**src/rtl/cacheline_arbiter.sv**
```systemverilog
// cacheline_arbiter: round-robin icache/dcache line arbiter driving BEAT_W x N_BEATS memory bursts
module cacheline_arbiter #(
  parameter int BEAT_W  = 64,
  parameter int N_BEATS = 4
) (
  input  logic                        clk,
  input  logic                        rst,
  input  logic [31:0]                 i_address,
  input  logic                        i_read,
  output logic [BEAT_W*N_BEATS-1:0]   i_rdata,
  output logic                        i_resp,
  input  logic [31:0]                 d_address,
  input  logic                        d_read,
  input  logic                        d_write,
  input  logic [BEAT_W*N_BEATS-1:0]   d_wdata,
  output logic [BEAT_W*N_BEATS-1:0]   d_rdata,
  output logic                        d_resp,
  output logic [31:0]                 mem_address,
  output logic                        mem_read,
  output logic                        mem_write,
  output logic [BEAT_W-1:0]           mem_wdata,
  input  logic [BEAT_W-1:0]           mem_rdata,
  input  logic                        mem_resp
);
  localparam int LINE_W = BEAT_W * N_BEATS;
  localparam int KW = $clog2(N_BEATS);
  typedef enum logic [1:0] {IDLE, READ, WRITE, RESPOND} state_t;
  state_t state_q, state_d;
  logic [KW-1:0] k_q, k_d;
  logic last_q, last_d, cli_q, cli_d;
  logic [31:0] addr_q, addr_d;
  logic [LINE_W-1:0] line_q, line_d, i_rdata_q, i_rdata_d, d_rdata_q, d_rdata_d;
  logic ireq, dreq, gnt_d, busy, last_beat;
  always_comb begin
    ireq = i_read;
    dreq = d_read | d_write;
    gnt_d = dreq & (~ireq | ~last_q);
    busy = state_q == READ || state_q == WRITE;
    last_beat = busy && mem_resp && k_q == KW'(N_BEATS - 1);
    state_d = state_q;
    k_d = k_q;
    last_d = last_q;
    cli_d = cli_q;
    addr_d = addr_q;
    line_d = line_q;
    i_rdata_d = i_rdata_q;
    d_rdata_d = d_rdata_q;
    case (state_q)
      IDLE: if (ireq | dreq) begin
        cli_d = gnt_d;
        last_d = gnt_d;
        addr_d = (gnt_d ? d_address : i_address) & ~32'(LINE_W / 8 - 1);
        line_d = (gnt_d & d_write) ? d_wdata : line_q;
        state_d = (gnt_d & d_write) ? WRITE : READ;
      end
      READ, WRITE: if (mem_resp) begin
        if (state_q == READ) line_d[BEAT_W*k_q +: BEAT_W] = mem_rdata;
        k_d = last_beat ? '0 : k_q + 1'b1;
        state_d = last_beat ? RESPOND : state_q;
      end
      default: state_d = IDLE;
    endcase
    i_rdata_d = (last_beat && !cli_q) ? line_d : i_rdata_q;
    d_rdata_d = (last_beat && cli_q) ? line_d : d_rdata_q;
  end
  always_ff @(posedge clk) begin
    if (rst) begin
      state_q <= IDLE;
      k_q <= '0;
      last_q <= 1'b0;
      cli_q <= 1'b0;
      addr_q <= '0;
      line_q <= '0;
      i_rdata_q <= '0;
      d_rdata_q <= '0;
    end else begin
      state_q <= state_d;
      k_q <= k_d;
      last_q <= last_d;
      cli_q <= cli_d;
      addr_q <= addr_d;
      line_q <= line_d;
      i_rdata_q <= i_rdata_d;
      d_rdata_q <= d_rdata_d;
    end
  end
  assign mem_read = state_q == READ;
  assign mem_write = state_q == WRITE;
  assign mem_address = addr_q;
  assign mem_wdata = mem_write ? line_q[BEAT_W*k_q +: BEAT_W] : '0;
  assign i_resp = state_q == RESPOND && !cli_q;
  assign d_resp = state_q == RESPOND && cli_q;
  assign i_rdata = i_rdata_q;
  assign d_rdata = d_rdata_q;
endmodule

```
**config.mk**
```make
export PLATFORM = asap7
export DESIGN_NAME = cacheline_arbiter
export DESIGN_NICKNAME = d
export VERILOG_FILES = /design/src/rtl/cacheline_arbiter.sv
export SDC_FILE = /design/constraint.sdc
export NUM_CORES = 1
export LEC_CHECK = 0
export ABC_AREA = 1
export BUFFER_PORTS_ARGS = -buffer_cell BUFx2_ASAP7_75t_R
export CAP_MARGIN = 5
export CORE_MARGIN = 1.2
export CORE_UTILIZATION = 40
export CORNER = TC
export DETAILED_ROUTE_END_ITERATION = 8
export GPL_TIMING_DRIVEN = 1
export PLACE_DENSITY_LB_ADDON = 0.1
export SYNTH_ARGS = -nofsm -noshare
export SYNTH_HDL_FRONTEND = slang
export SYNTH_SLANG_ARGS = --single-unit
```
**constraint.sdc**
```tcl
# times in ps, capacitances in fF
create_clock -name clk -period 360 [get_ports clk]
set_clock_uncertainty 15 [all_clocks]
set_input_delay 0 -clock clk [delete_from_list [all_inputs] [get_ports clk]]
set_output_delay 0 -clock clk [all_outputs]
set_load 3 [all_outputs]
```
Word-level counts from Yosys, hierarchy flattened --
Index checks and enable logic that the tools add are counted. W data, S select, Z words.
Storage, ports and cells: register bits 800, logic and storage cells 53
Cells by class: $add $sub $neg 2, equality and inequality tests 7, shifts and indexed selects 3, muxes and demuxes 14, bitwise operators 7, reduce and logical (&&, ||, !) cells 13
Operator list (count):
- $mux W256 | 4
- $pmux W256 S2 | 1
- $bwmux W256 | 1
- $shift A64 B34 Y256 const A | 1
- $shiftx A256 B9 Y64 | 1
- $shiftx A64 B34 Y256 | 1
- $mux W64 | 1
- $neg A8 Y34 | 1
- $mux W32 | 1
- $mux W2 | 5
- $eq A2 B2 Y1 const B | 3
- $logic_and A1 B1 Y1 | 6
- $ne A2 B2 Y1 const B | 3
- $pmux W2 S2 | 1
- $reduce_and A2 Y1 | 2
- $or A1 B1 Y1 | 3
- $reduce_and A3 Y1 | 1
- $add A2 B1 Y2 const B | 1
- $and A1 B1 Y1 | 2
- $eq A2 B1 Y1 const B | 1
- $logic_not A2 Y1 | 1
- $not A1 Y1 | 2
- $reduce_or A2 Y1 | 1
- $logic_not A1 Y1 | 1
- $logic_or A1 B1 Y1 | 1

Logic depth before layout (Yosys ltp) --
Gate-level depths: netlist (run 1).
word-level depth 7, gate-level depth with buffers 10

Worst setup path before layout (run 1) --
Ideal clock, no wire load.
path kind register to register, start point register state_q[0], end point register i_rdata_q[192] (netlist: i_rdata[192]), library setup time 21.1 ps, arrival 290.0 ps, required time 323.9 ps, setup slack 33.8 ps, cell stages (with the launch flop) 9, buffers on the path 1, period minus slack after synthesis 326.2 ps, path through DFFHQNx1 -> INVx1 -> NAND2x1 -> NOR2x1 -> NAND2x2 -> BUFx3 -> OAI21x1 -> NOR2x1 -> AOI21x1
Between the ends: word-level cells in the longest chain between the ends 5, elaborated cells on any way between the ends 11, those cells by class 2 x eq/ne; 3 x mux; 6 x reduce/logical
Ends and longest elaborated chain:
- start: declaration | RTL line 28 | state_t state_q, state_d;
- start signal: assignment | RTL line 77 | state_q <= state_d;
- parallel branches: the longest is 5 deep, another holds $mux W256
- end signal: assignment | RTL line 83 | i_rdata_q <= i_rdata_d;
- end: declaration | RTL line 32 | logic [LINE_W-1:0] line_q, line_d, i_rdata_q, i_rdata_d, d_rdata_q, d_rdata_d;
Several ways; the timed one is not identified. A chain may end at the register's enable or synchronous reset.

Worst setup path after layout (run 1) --
start point register k_q[0], end point output port mem_wdata[46]
Between the ends: word-level cells in the longest chain between the ends 2
Ends and longest elaborated chain:
- start: declaration | RTL line 29 | logic [KW-1:0] k_q, k_d;
- start signal: assignment | RTL line 78 | k_q <= k_d;
- $shiftx A256 B9 Y64 | RTL line 90 | assign mem_wdata = mem_write ? line_q[BEAT_W*k_q +: BEAT_W] : '0;
- $mux W64 | RTL line 90
- end: declaration | RTL line 21 | output logic [BEAT_W-1:0] mem_wdata,
No other way between the ends.

==> results of run 1 <==
## worst reg2reg max path, delay by kind of cell, from the launching register on
family                 cells  stage delay (ps)
buffers and inverters      4              124
flip-flops                 1               77
AND/OR/NAND/NOR            3               61
AO/OA/AOI/OAI              2               50
XOR/XNOR                   1               33
## flip-flops by register name (all words and copies together) (netlist names)
| name | flops |
|---|---|
| d_rdata | 256 |
| i_rdata | 256 |
| cli_q | 1 |
| line_q | 256 |
| state_q | 2 |
| mem_address | 27 |
| k_q | 2 |
## cells in the mapped netlist, types with 43 or more instances
master    instances  area [um^2]
AOI21x1         776         90.5
BUFx2           308         22.5
BUFx3            54         4.72
DFFHQNx1        800          233
INVx1           613         26.8
NAND2x1         355         31.1
NAND3x1          43         6.90
NOR2x1          481         42.1
NOR3x1           64         10.3
OA21x2           66         6.74
OAI21x1         773         90.2
OAI22x1         128         18.7
## cells by family (layout without fill, tap and decap cells)
logic type,Yosys count,after routing,share of synthesized area
compound gates,1778,1778,0.355
xor+xnor,1,1,0.000297
buf+inv,986,3876,0.0934
flops,800,800,0.396
other cells,1,5,0.0000742
simple gates,955,955,0.155
## layer usage
layer,track usage,vias up,wire [um]
M7,0,-,4
M6,0,2,4
M5,0.0395,10,946
M4,0.0643,745,2920
M3,0.340,3898,12400
M2,0.317,31200,7820
M1,-,20300,-
## report_power, final
part | internal, mW | switching [mW]
Sequential | 3.10 | 0.258
Combinational | 1.63 | 2.77
Clock | 1.07 | 0.988
## repair_timing
| item | 4_1_cts | 5_1_grt |
|---|---|---|
| endpoints found under the setup margin | 65 | 683 |
| pin swaps | 79 | 113 |
| resized for setup | 240 | 290 |
| hold buffers | 1173 | 642 |
| setup buffers | 26 | 60 |
| cloned | 24 | 42 |
| hold endpoints to repair | 800 | 432 |
## layout make-up
type,instances,area share
clock inverters,5,0.000525
well taps,353,0.0120
tie cells,5,0.000254
flip-flops and latches,800,0.271
repair buffers,3175,0.309
clock buffers,79,0.0218
inverters,617,0.0317
multi-input cells,2734,0.354
## how the worst min path moves through the flow
stage / start / to / slack, ps / cells after the start
2_1_floorplan: i_address[31] / mem_address[31] / 11 / 3
3_3_place_gp: rst / line_q[235] / 27 / 2
3_5_place_dp: rst / line_q[235] / 27 / 2
4_1_cts: d_address[20] / mem_address[20] / -95 / 4
5_1_grt: i_read / cli_q / -2 / 6
6_report: mem_rdata[56] / i_rdata[248] / 2 / 7
## through the flow
step           setup WS [ps]  instances  hold slack (ps)  utilization  power [mW]
6_report               -31.6       7768             2.24        0.590        9.82
5_1_grt                -44.4       7768            -1.80        0.590        10.0
4_1_cts                -38.4       7031            -95.3        0.542        9.36
3_5_place_dp            8.25       5724             27.5        0.460        6.88
3_3_place_gp            7.73       5724             26.9        0.460        6.88
2_1_floorplan           33.8       4525             10.6            -        6.04
==> reports/metrics.cfg, run 1 <==
[worst_setup_path]
critPathCapture = mem_wdata[46]
slowest_delay_ps = 69
critPathMostFrequentCell = BUFx12f
path_cells = NOR2x1 > BUFx3 > INVx4 > BUFx12f > BUFx12f > BUFx12f > OAI22x1 > OA21x2 > BUFx6f
r2r_start = state_q[0]
r2r-end = i_rdata[145]
arrival_ps = 377
cp.depth = 9
cp-start-kind = register
critPathBufInv = 6
critPathMaxFanout = 6
crit_family = buffers and inverters
worstPathRequired_ps = 345
rrSetupSlack_ps = -20
slowest_stage = DFFHQNx2
crit_type = register to output port
startpoint = k_q[0]
endpoint_kind = output port
worst_r2r_path_depth = 10

[finish]
layout_commonest_cell = BUFx2
drive_gt1_frac = 0.459
fill_cells = 7440
layout_common_cells = BUFx2, DFFHQNx1, AOI21x1
final_area_um2 = 861
synthToLayoutAreaGrowth_pct = 46.0
multi_input_area_um2 = 305
register_area_um2 = 233
final_nets = 7770
diodes = 0

[status]
violations = negative setup slack
run_status = finished, violations left

[routing]
drt_pass1_iterations = 4
drt_iter0_markers = 688
antenna_left = 0
route.detailed.drc = 0
wl_mm = 24.1
post_drt_wl_per_cell_um = 3.11
avgViaCountPerCell = 7.23
vias = 56200

[timing]
hold_viol = 0
clock.fmax_mhz = 2550
tightestPinTransition_ps = 303
setup_ws_ps = -31.6
setup-tns-final_ps = -3676
rsz0062_at_grt = true
slew_headroom = 0.0517
slew_violations = 0
period_share = 1.09
setup_viol = 398
period_minus_slack_ps = 392

[power_and_ir_drop]
p_per_area_mw_per_mm2 = 11400
cellLeakagePower_nw = 884
peakVddDrop_mv = 6.19

[clock_tree]
cts_tree = built
clk_latency_ps = 108
cts_root_buf = BUFx8
cts_buffer_depth = 3
htreeDepth = 2
cts_sinks = 800
numCtsBuffers = 47
clk_pin_slew_ps = 19

[yosys]
synthFlopType = DFFHQNx1
yosysSeqAreaShare = 0.396
synth_area_um2 = 589
async_flop_share = 0
ys_warn_count = 1
ys_types = 26
synthCells = 4521
postSynthAreaPerCell_um2 = 0.130
synth-seq-cells = 800

[placed_design]
routabilityCongestion = 0.599
portBuffers = 986
dpl_cell_area_um2 = 672
hpwlAfterDp_mm = 16.5

[global_route]
grt_start_max_net_pins = 75
grt_pass1_vias = 45600
grt_pass1_wl_mm = 30.9
gr-total-overflow = 0
grt_use_total = 0.157

[floorplanning]
fp-row-count = 141
die_x_um = 40.8
core_area_mm2 = 0.00146
die-area_mm2 = 0.00166
initial_core_util = 0.404
fp.dieH_um = 40.8
io_pins = 1002

[hold_path]
hold_path.class = input pin to register

[job]
max-cap-violations = 0

(Power assumes the default switching activity.)
==> inputs of run 2 (changes only) <==
- ABC_AREA: 1 -> not set
- CTS_CLUSTER_DIAMETER: not set -> 5
==> run 2 against run 1 <==
Against the previous run: the run still ends with negative setup slack unresolved; die area decreased by 9.9%; non-clock buffer count increased by 160; utilization increased by 5.4 points; fmax decreased by 2.0%; clock-buffer cell count increased by 124; global-route usage about the same; register-to-register slack got worse by 19 ps; final cell count decreased by 0.59%; worst hold slack improved by 1.5 ps; sequential power decreased by 14%; first-iteration DRC count increased by 53%; critical path type is now register to register; critical endpoint is now d_rdata[37].
==> reports/metrics.cfg, run 2 <==
[status]
run_status = finished, violations left
violations = negative setup slack

[clock_tree]
cts_tree = built
cts_sinks = 800
numCtsBuffers = 131
clk_pin_slew_ps = 9
clk_latency_ps = 121
cts_root_buf = BUFx8
cts_buffer_depth = 3
htreeDepth = 4

[global_route]
grt_use_total = 0.156
grt_pass1_wl_mm = 28.3
gr-total-overflow = 0
grt_pass1_vias = 44500
grt_start_max_net_pins = 98

[worst_setup_path]
r2r-end = d_rdata[37]
r2r_start = k_q[0]
crit_type = register to register
worst_r2r_path_depth = 9
arrival_ps = 479
crit_family = buffers and inverters
critPathBufInv = 5
slowest_stage = DFFHQNx3
endpoint_kind = register
worstPathRequired_ps = 439
slowest_delay_ps = 77
cp-start-kind = register
path_cells = BUFx12f > BUFx6f > BUFx12f > BUFx3 > AND4x1 > AO21x2 > BUFx6f > OA222x2 > AOI21x1
rrSetupSlack_ps = -39
critPathMaxFanout = 24

[finish]
layout_commonest_cell = BUFx2
final_area_um2 = 838
final_nets = 7672
synthToLayoutAreaGrowth_pct = 58.8
layout_common_cells = BUFx2, INVx1, DFFHQNx1
diodes = 0
drive_gt1_frac = 0.561

[hold_path]
hold_path_depth = 9
whs_endpoint = i_rdata[65]
hold_path.class = input pin to register
min_from = d_wdata[65]

[job]
max-cap-violations = 0

[placed_design]
portBuffers = 986
dpl_cell_area_um2 = 597
dp_slack_ps = 19.1
routabilityCongestion = 0.589
hpwlAfterDp_mm = 13.6

[timing]
setup_ws_ps = -39.5
slew_violations = 0
period_minus_slack_ps = 399
setup-tns-final_ps = -14411
rsz0062_at_grt = true
tightestPinTransition_ps = 251
setup_viol = 765
slew_headroom = 0.216
hold_viol = 0
period_share = 1.11
clock.fmax_mhz = 2500
whs_ps = 3.76

[yosys]
ys_warn_count = 1
yosys.area.top_type_share = 0.442
synth_common_cells = INVx1, DFFHQNx1, AO21x1
yosysSeqAreaShare = 0.442
synth-seq-cells = 800
ys_types = 30
synthMostInstantiatedCell = INVx1
async_flop_share = 0
synth.largest_area_cell = DFFHQNx1
synthCells = 4177
synthFlopType = DFFHQNx1
synthTopCellsByArea = DFFHQNx1, AOI21x1, AO21x1, OA222x2, INVx1
synth_area_um2 = 528
postSynthAreaPerCell_um2 = 0.126

[routing]
post_drt_wl_per_cell_um = 2.93
drt_iter0_markers = 1056
avgViaCountPerCell = 7.28
antenna_left = 0
vias = 56200
route.detailed.drc = 0
drt_pass1_iterations = 5
wl_mm = 22.6

[power_and_ir_drop]
p_per_area_mw_per_mm2 = 11400
cellLeakagePower_nw = 863
peakVddDrop_mv = 5.56

[floorplanning]
die-area_mm2 = 0.00150
initial_core_util = 0.406
die_x_um = 38.7
core_area_mm2 = 0.00130
io_pins = 1002
fp.dieH_um = 38.7
fp-row-count = 133

-- run 2: cell count changes in the layout (fill, tap and decap cells not counted), moves of 163 or more --
cell	change
OAI21x1	-770
AO21x1	+529
BUFx2	+358
INVx1	+323
AOI21x1	-270
OA222x2	+254
NOR2x1	-186
OA211x2	+163
-- run 2: metrics by stage --
| step | total power [mW] | instances | util |
|---|---|---|---|
| floorplan | 3.84 | 4181 | - |
| global placement | 4.12 | 5256 | 0.459 |
| detailed placement | 4.12 | 5256 | 0.459 |
| CTS | 9.21 | 6640 | 0.578 |
| global route | 9.72 | 7722 | 0.644 |
| finish | 9.56 | 7722 | 0.644 |
-- run 2: worst max-delay path by stage --
stage	slack, ps	startpoint	end	cells after the start
2_1_floorplan	49	state_q[0]	d_rdata[100]	7
3_3_place_gp	15	state_q[0]	d_rdata[28]	7
3_5_place_dp	19	state_q[1]	i_rdata[107]	7
4_1_cts	-31	k_q[0]	mem_wdata[36]	6
5_1_grt	-45	k_q[0]	mem_wdata[14]	7
6_report	-39	k_q[0]	d_rdata[37]	9
-- run 2: timing repair --
item / CTS / global route
cloned: 25 / 18
gates resized for setup: 193 / 122
hold buffers: 1108 / 1053
endpoints found under the setup margin: 65 / 777
pin swaps: 51 / 65
hold endpoints to repair: 799 / 502
setup buffers: 11 / 12
-- run 2: logic make-up (layout without fill, tap and decap cells) --
kind of cell              after synthesis  in the layout  share of synthesized area
DFF                                   800            800                      0.442
buffers and inverters                1298           4506                      0.130
other                                   1              5                  0.0000829
AOI/OAI and AO/OA                    1569           1569                      0.343
xor gates and xnor gates                3              3                   0.000939
and+or+nand+nor                       506            506                     0.0840
-- run 2: worst register-to-register path, stage by stage (launching register included) --
cell      delay, ps
DFFHQNx3         77
BUFx12f          29
BUFx6f           23
BUFx12f          20
BUFx3            19
AND4x1           22
AO21x2           42
BUFx6f           34
OA222x2          81
AOI21x1          13
-- run 2: area by class of cell --
class,instances,area (um^2)
tap,333,9.71
tie,5,0.219
inverter,931,40.8
clock buffer,203,55.9
sequential,800,233
timing repair buffer,3335,265
fill,6045,463
clock inverter,37,5.25
multi-input combinational,2078,228
-- run 2: layer usage --
metal	wire length, um	global-route usage	up-vias	share of wire
M1	-	-	20100	-
M2	7520	0.352	30000	0.33
M7	1	0	-	0.000044
M4	3310	0.0670	1001	0.15
M5	1140	0.0422	10	0.050
M6	7	0	2	0.00031
M3	10700	0.305	5095	0.47
-- run 2: report_power, final --
part           internal, mW  total [mW]  leakage [nW]  switching (mW)
clock                  3.31        4.83          92.5            1.52
combinational         0.929        1.85           594           0.916
sequential             2.82        2.89           176          0.0625
==> inputs of run 3 (changes only) <==
--- a/config.mk
+++ b/config.mk
@@ -6,4 +6,5 @@
 export NUM_CORES = 1
 export LEC_CHECK = 0
+export ABC_AREA = 1
 export BUFFER_PORTS_ARGS = -buffer_cell BUFx2_ASAP7_75t_R
 export CAP_MARGIN = 5
--- a/constraint.sdc
+++ b/constraint.sdc
@@ -4,3 +4,3 @@
 set_input_delay 0 -clock clk [delete_from_list [all_inputs] [get_ports clk]]
 set_output_delay 0 -clock clk [all_outputs]
-set_load 3 [all_outputs]
+set_load 5 [all_outputs]
==> run 3 against run 2 <==
Against the previous run: utilization decreased by 1.3 points; largest power group unchanged; final cell count increased by 6.8%; sequential power increased by 17%; via count increased by 3.6%; the flow still finishes with violations (negative setup slack); fmax increased by 0.59%; first-iteration DRC count decreased by 30%; combinational power increased by 150%; setup slack improved by 2.3 ps; die area increased by 11%; worst hold slack got worse by 1.5 ps; clock-buffer cell count increased by 8.
==> reports/metrics.cfg, run 3 (synthesis gave the netlist of run 1 again) <==
[timing]
setup_ws_ps = -37.1
rsz0062_at_grt = true
period_share = 1.10
slew_violations = 0
clock.fmax_mhz = 2520
hold_viol = 0
tightestPinTransition_ps = 291
period_minus_slack_ps = 397
setup_viol = 213
slew_headroom = 0.0913

[placed_design]
dp_slack_ps = 9.60
routabilityCongestion = 0.592
place_inst = 5707
hpwlAfterDp_mm = 16.4
portBuffers = 986

[finish]
synthToLayoutAreaGrowth_pct = 56.3
drive_gt1_frac = 0.490
finalCoreUtilization = 0.631
layout_commonest_cell = BUFx2
final_nets = 8178
multi_input_area_um2 = 304
diodes = 0
finalNonFillerCells = 8250
register_area_um2 = 233
fill_cells = 7014
layout_common_cells = BUFx2, DFFHQNx1, AOI21x1

[global_route]
grt_use_total = 0.156
gr-total-overflow = 0
grt_pass1_wl_mm = 30.8
grt_start_max_net_pins = 103
grt_pass1_vias = 46900

[routing]
antenna_left = 0
drt_iter0_markers = 736
wl_mm = 24.4
drt_pass1_iterations = 5
wl_m3_mm = 12.6
route.detailed.drc = 0
avgViaCountPerCell = 7.06
m4_length_mm = 3.15
vias = 58200
post_drt_wl_per_cell_um = 2.96
wl_m2_mm = 7.57

[status]
run_status = finished, violations left
violations = negative setup slack

[floorplanning]
initial_core_util = 0.404
fp-row-count = 141
fp.dieH_um = 40.8
core_area_mm2 = 0.00146
io_pins = 1002
die_x_um = 40.8
die-area_mm2 = 0.00166

[hold_path]
hold_path.class = input pin to register
min_from = d_wdata[49]

[clock_tree]
cts_sinks = 800
htreeDepth = 4
cts_root_buf = BUFx8
numCtsBuffers = 139
clk_pin_slew_ps = 10
cts_buffer_depth = 3
cts_tree = built
clk_latency_ps = 122

[power_and_ir_drop]
peakVddDrop_mv = 6.80
cellLeakagePower_nw = 940
p_per_area_mw_per_mm2 = 14200

[worst_setup_path]
startpoint = k_q[1]
critPathMaxFanout = 7
crit_type = register to output port
endpoint_kind = output port
cp-start-kind = register
arrival_ps = 382
worstPathRequired_ps = 345
r2r_start = k_q[0]

[job]
max-cap-violations = 0

run 3: cell count changes in the layout (fill, tap and decap cells not counted), moves of 180 or more:
cell / previous run / this run
INVx1: 929 / 607
OAI21x1: 3 / 773
AOI21x1: 506 / 776
OA222x2: 254 / 0
NAND2x1: 168 / 348
NOR2x1: 260 / 447
AO21x1: 561 / 32
run 3: cell type report:
| class | instances | share of cell area |
|---|---|---|
| Timing Repair inverter | 1 | 0.000158 |
| Clock inverter | 39 | 0.00471 |
| Inverter | 617 | 0.0297 |
| Clock buffer | 211 | 0.0653 |
| Sequential cell | 800 | 0.253 |
| Tie cell | 5 | 0.000237 |
| Multi-Input combinational cell | 2734 | 0.329 |
| Tap cell | 353 | 0.0112 |
| Timing Repair Buffer | 3490 | 0.306 |
run 3: per-layer routing:
layer	track usage	vias to the layer above	share of wire
M1	-	21200	-
M2	0.306	31700	0.31
M3	0.334	4276	0.52
M4	0.0727	954	0.13
M5	0.0453	4	0.046
M6	0	2	0.00029
M7	0	-	0
run 3: power breakdown:
part	total (mW)	leakage [nW]	switching, mW	internal [mW]
combinational	4.58	665	2.84	1.74
sequential	3.39	176	0.253	3.13
clock	5.10	99.0	1.54	3.57
total	13.1	940	4.63	8.44
run 3: timing repair:
item | 4_1_cts | 5_1_grt
pin swaps | 53 | 77
endpoints found under the hold margin | 800 | 504
hold buffers | 1201 | 945
setup buffers | 18 | 98
setup endpoints to repair | 64 | 558
gates cloned | 13 | 21
resized for setup | 144 | 238
run 3: path summary, 6_finish.rpt:
path                                      end  slack, ps  depth (start not counted)
worst max register to register   i_rdata[231]        -26                         14
worst max-delay path            mem_wdata[55]        -37                          8
worst min-delay path              i_rdata[49]          2                         10
worst min register to register   i_rdata[138]         51                          3
run 3: through the flow:
stage / total power [mW] / TNS [ps] / hold WS [ps] / instance area, um^2
4_1_cts: 12.3 / -2389 / -107 / 831
6_report: 13.1 / -3495 / 2.27 / 922
5_1_grt: 13.3 / -5438 / 0.472 / 922
3_5_place_dp: 6.89 / 0 / 21.5 / 671
2_1_floorplan: 6.09 / 0 / 10.6 / 590
3_3_place_gp: 6.88 / 0 / 22.5 / 671
run 3: worst max-delay path, cell delays in order, from the launching register on:
cell and delay, ps:
DFFHQNx2 68, BUFx6f 27, NOR2x2 12, BUFx6f 21, INVx8 15, BUFx16f 26, OAI22x1 29, OA21x2 33
BUFx6f 19
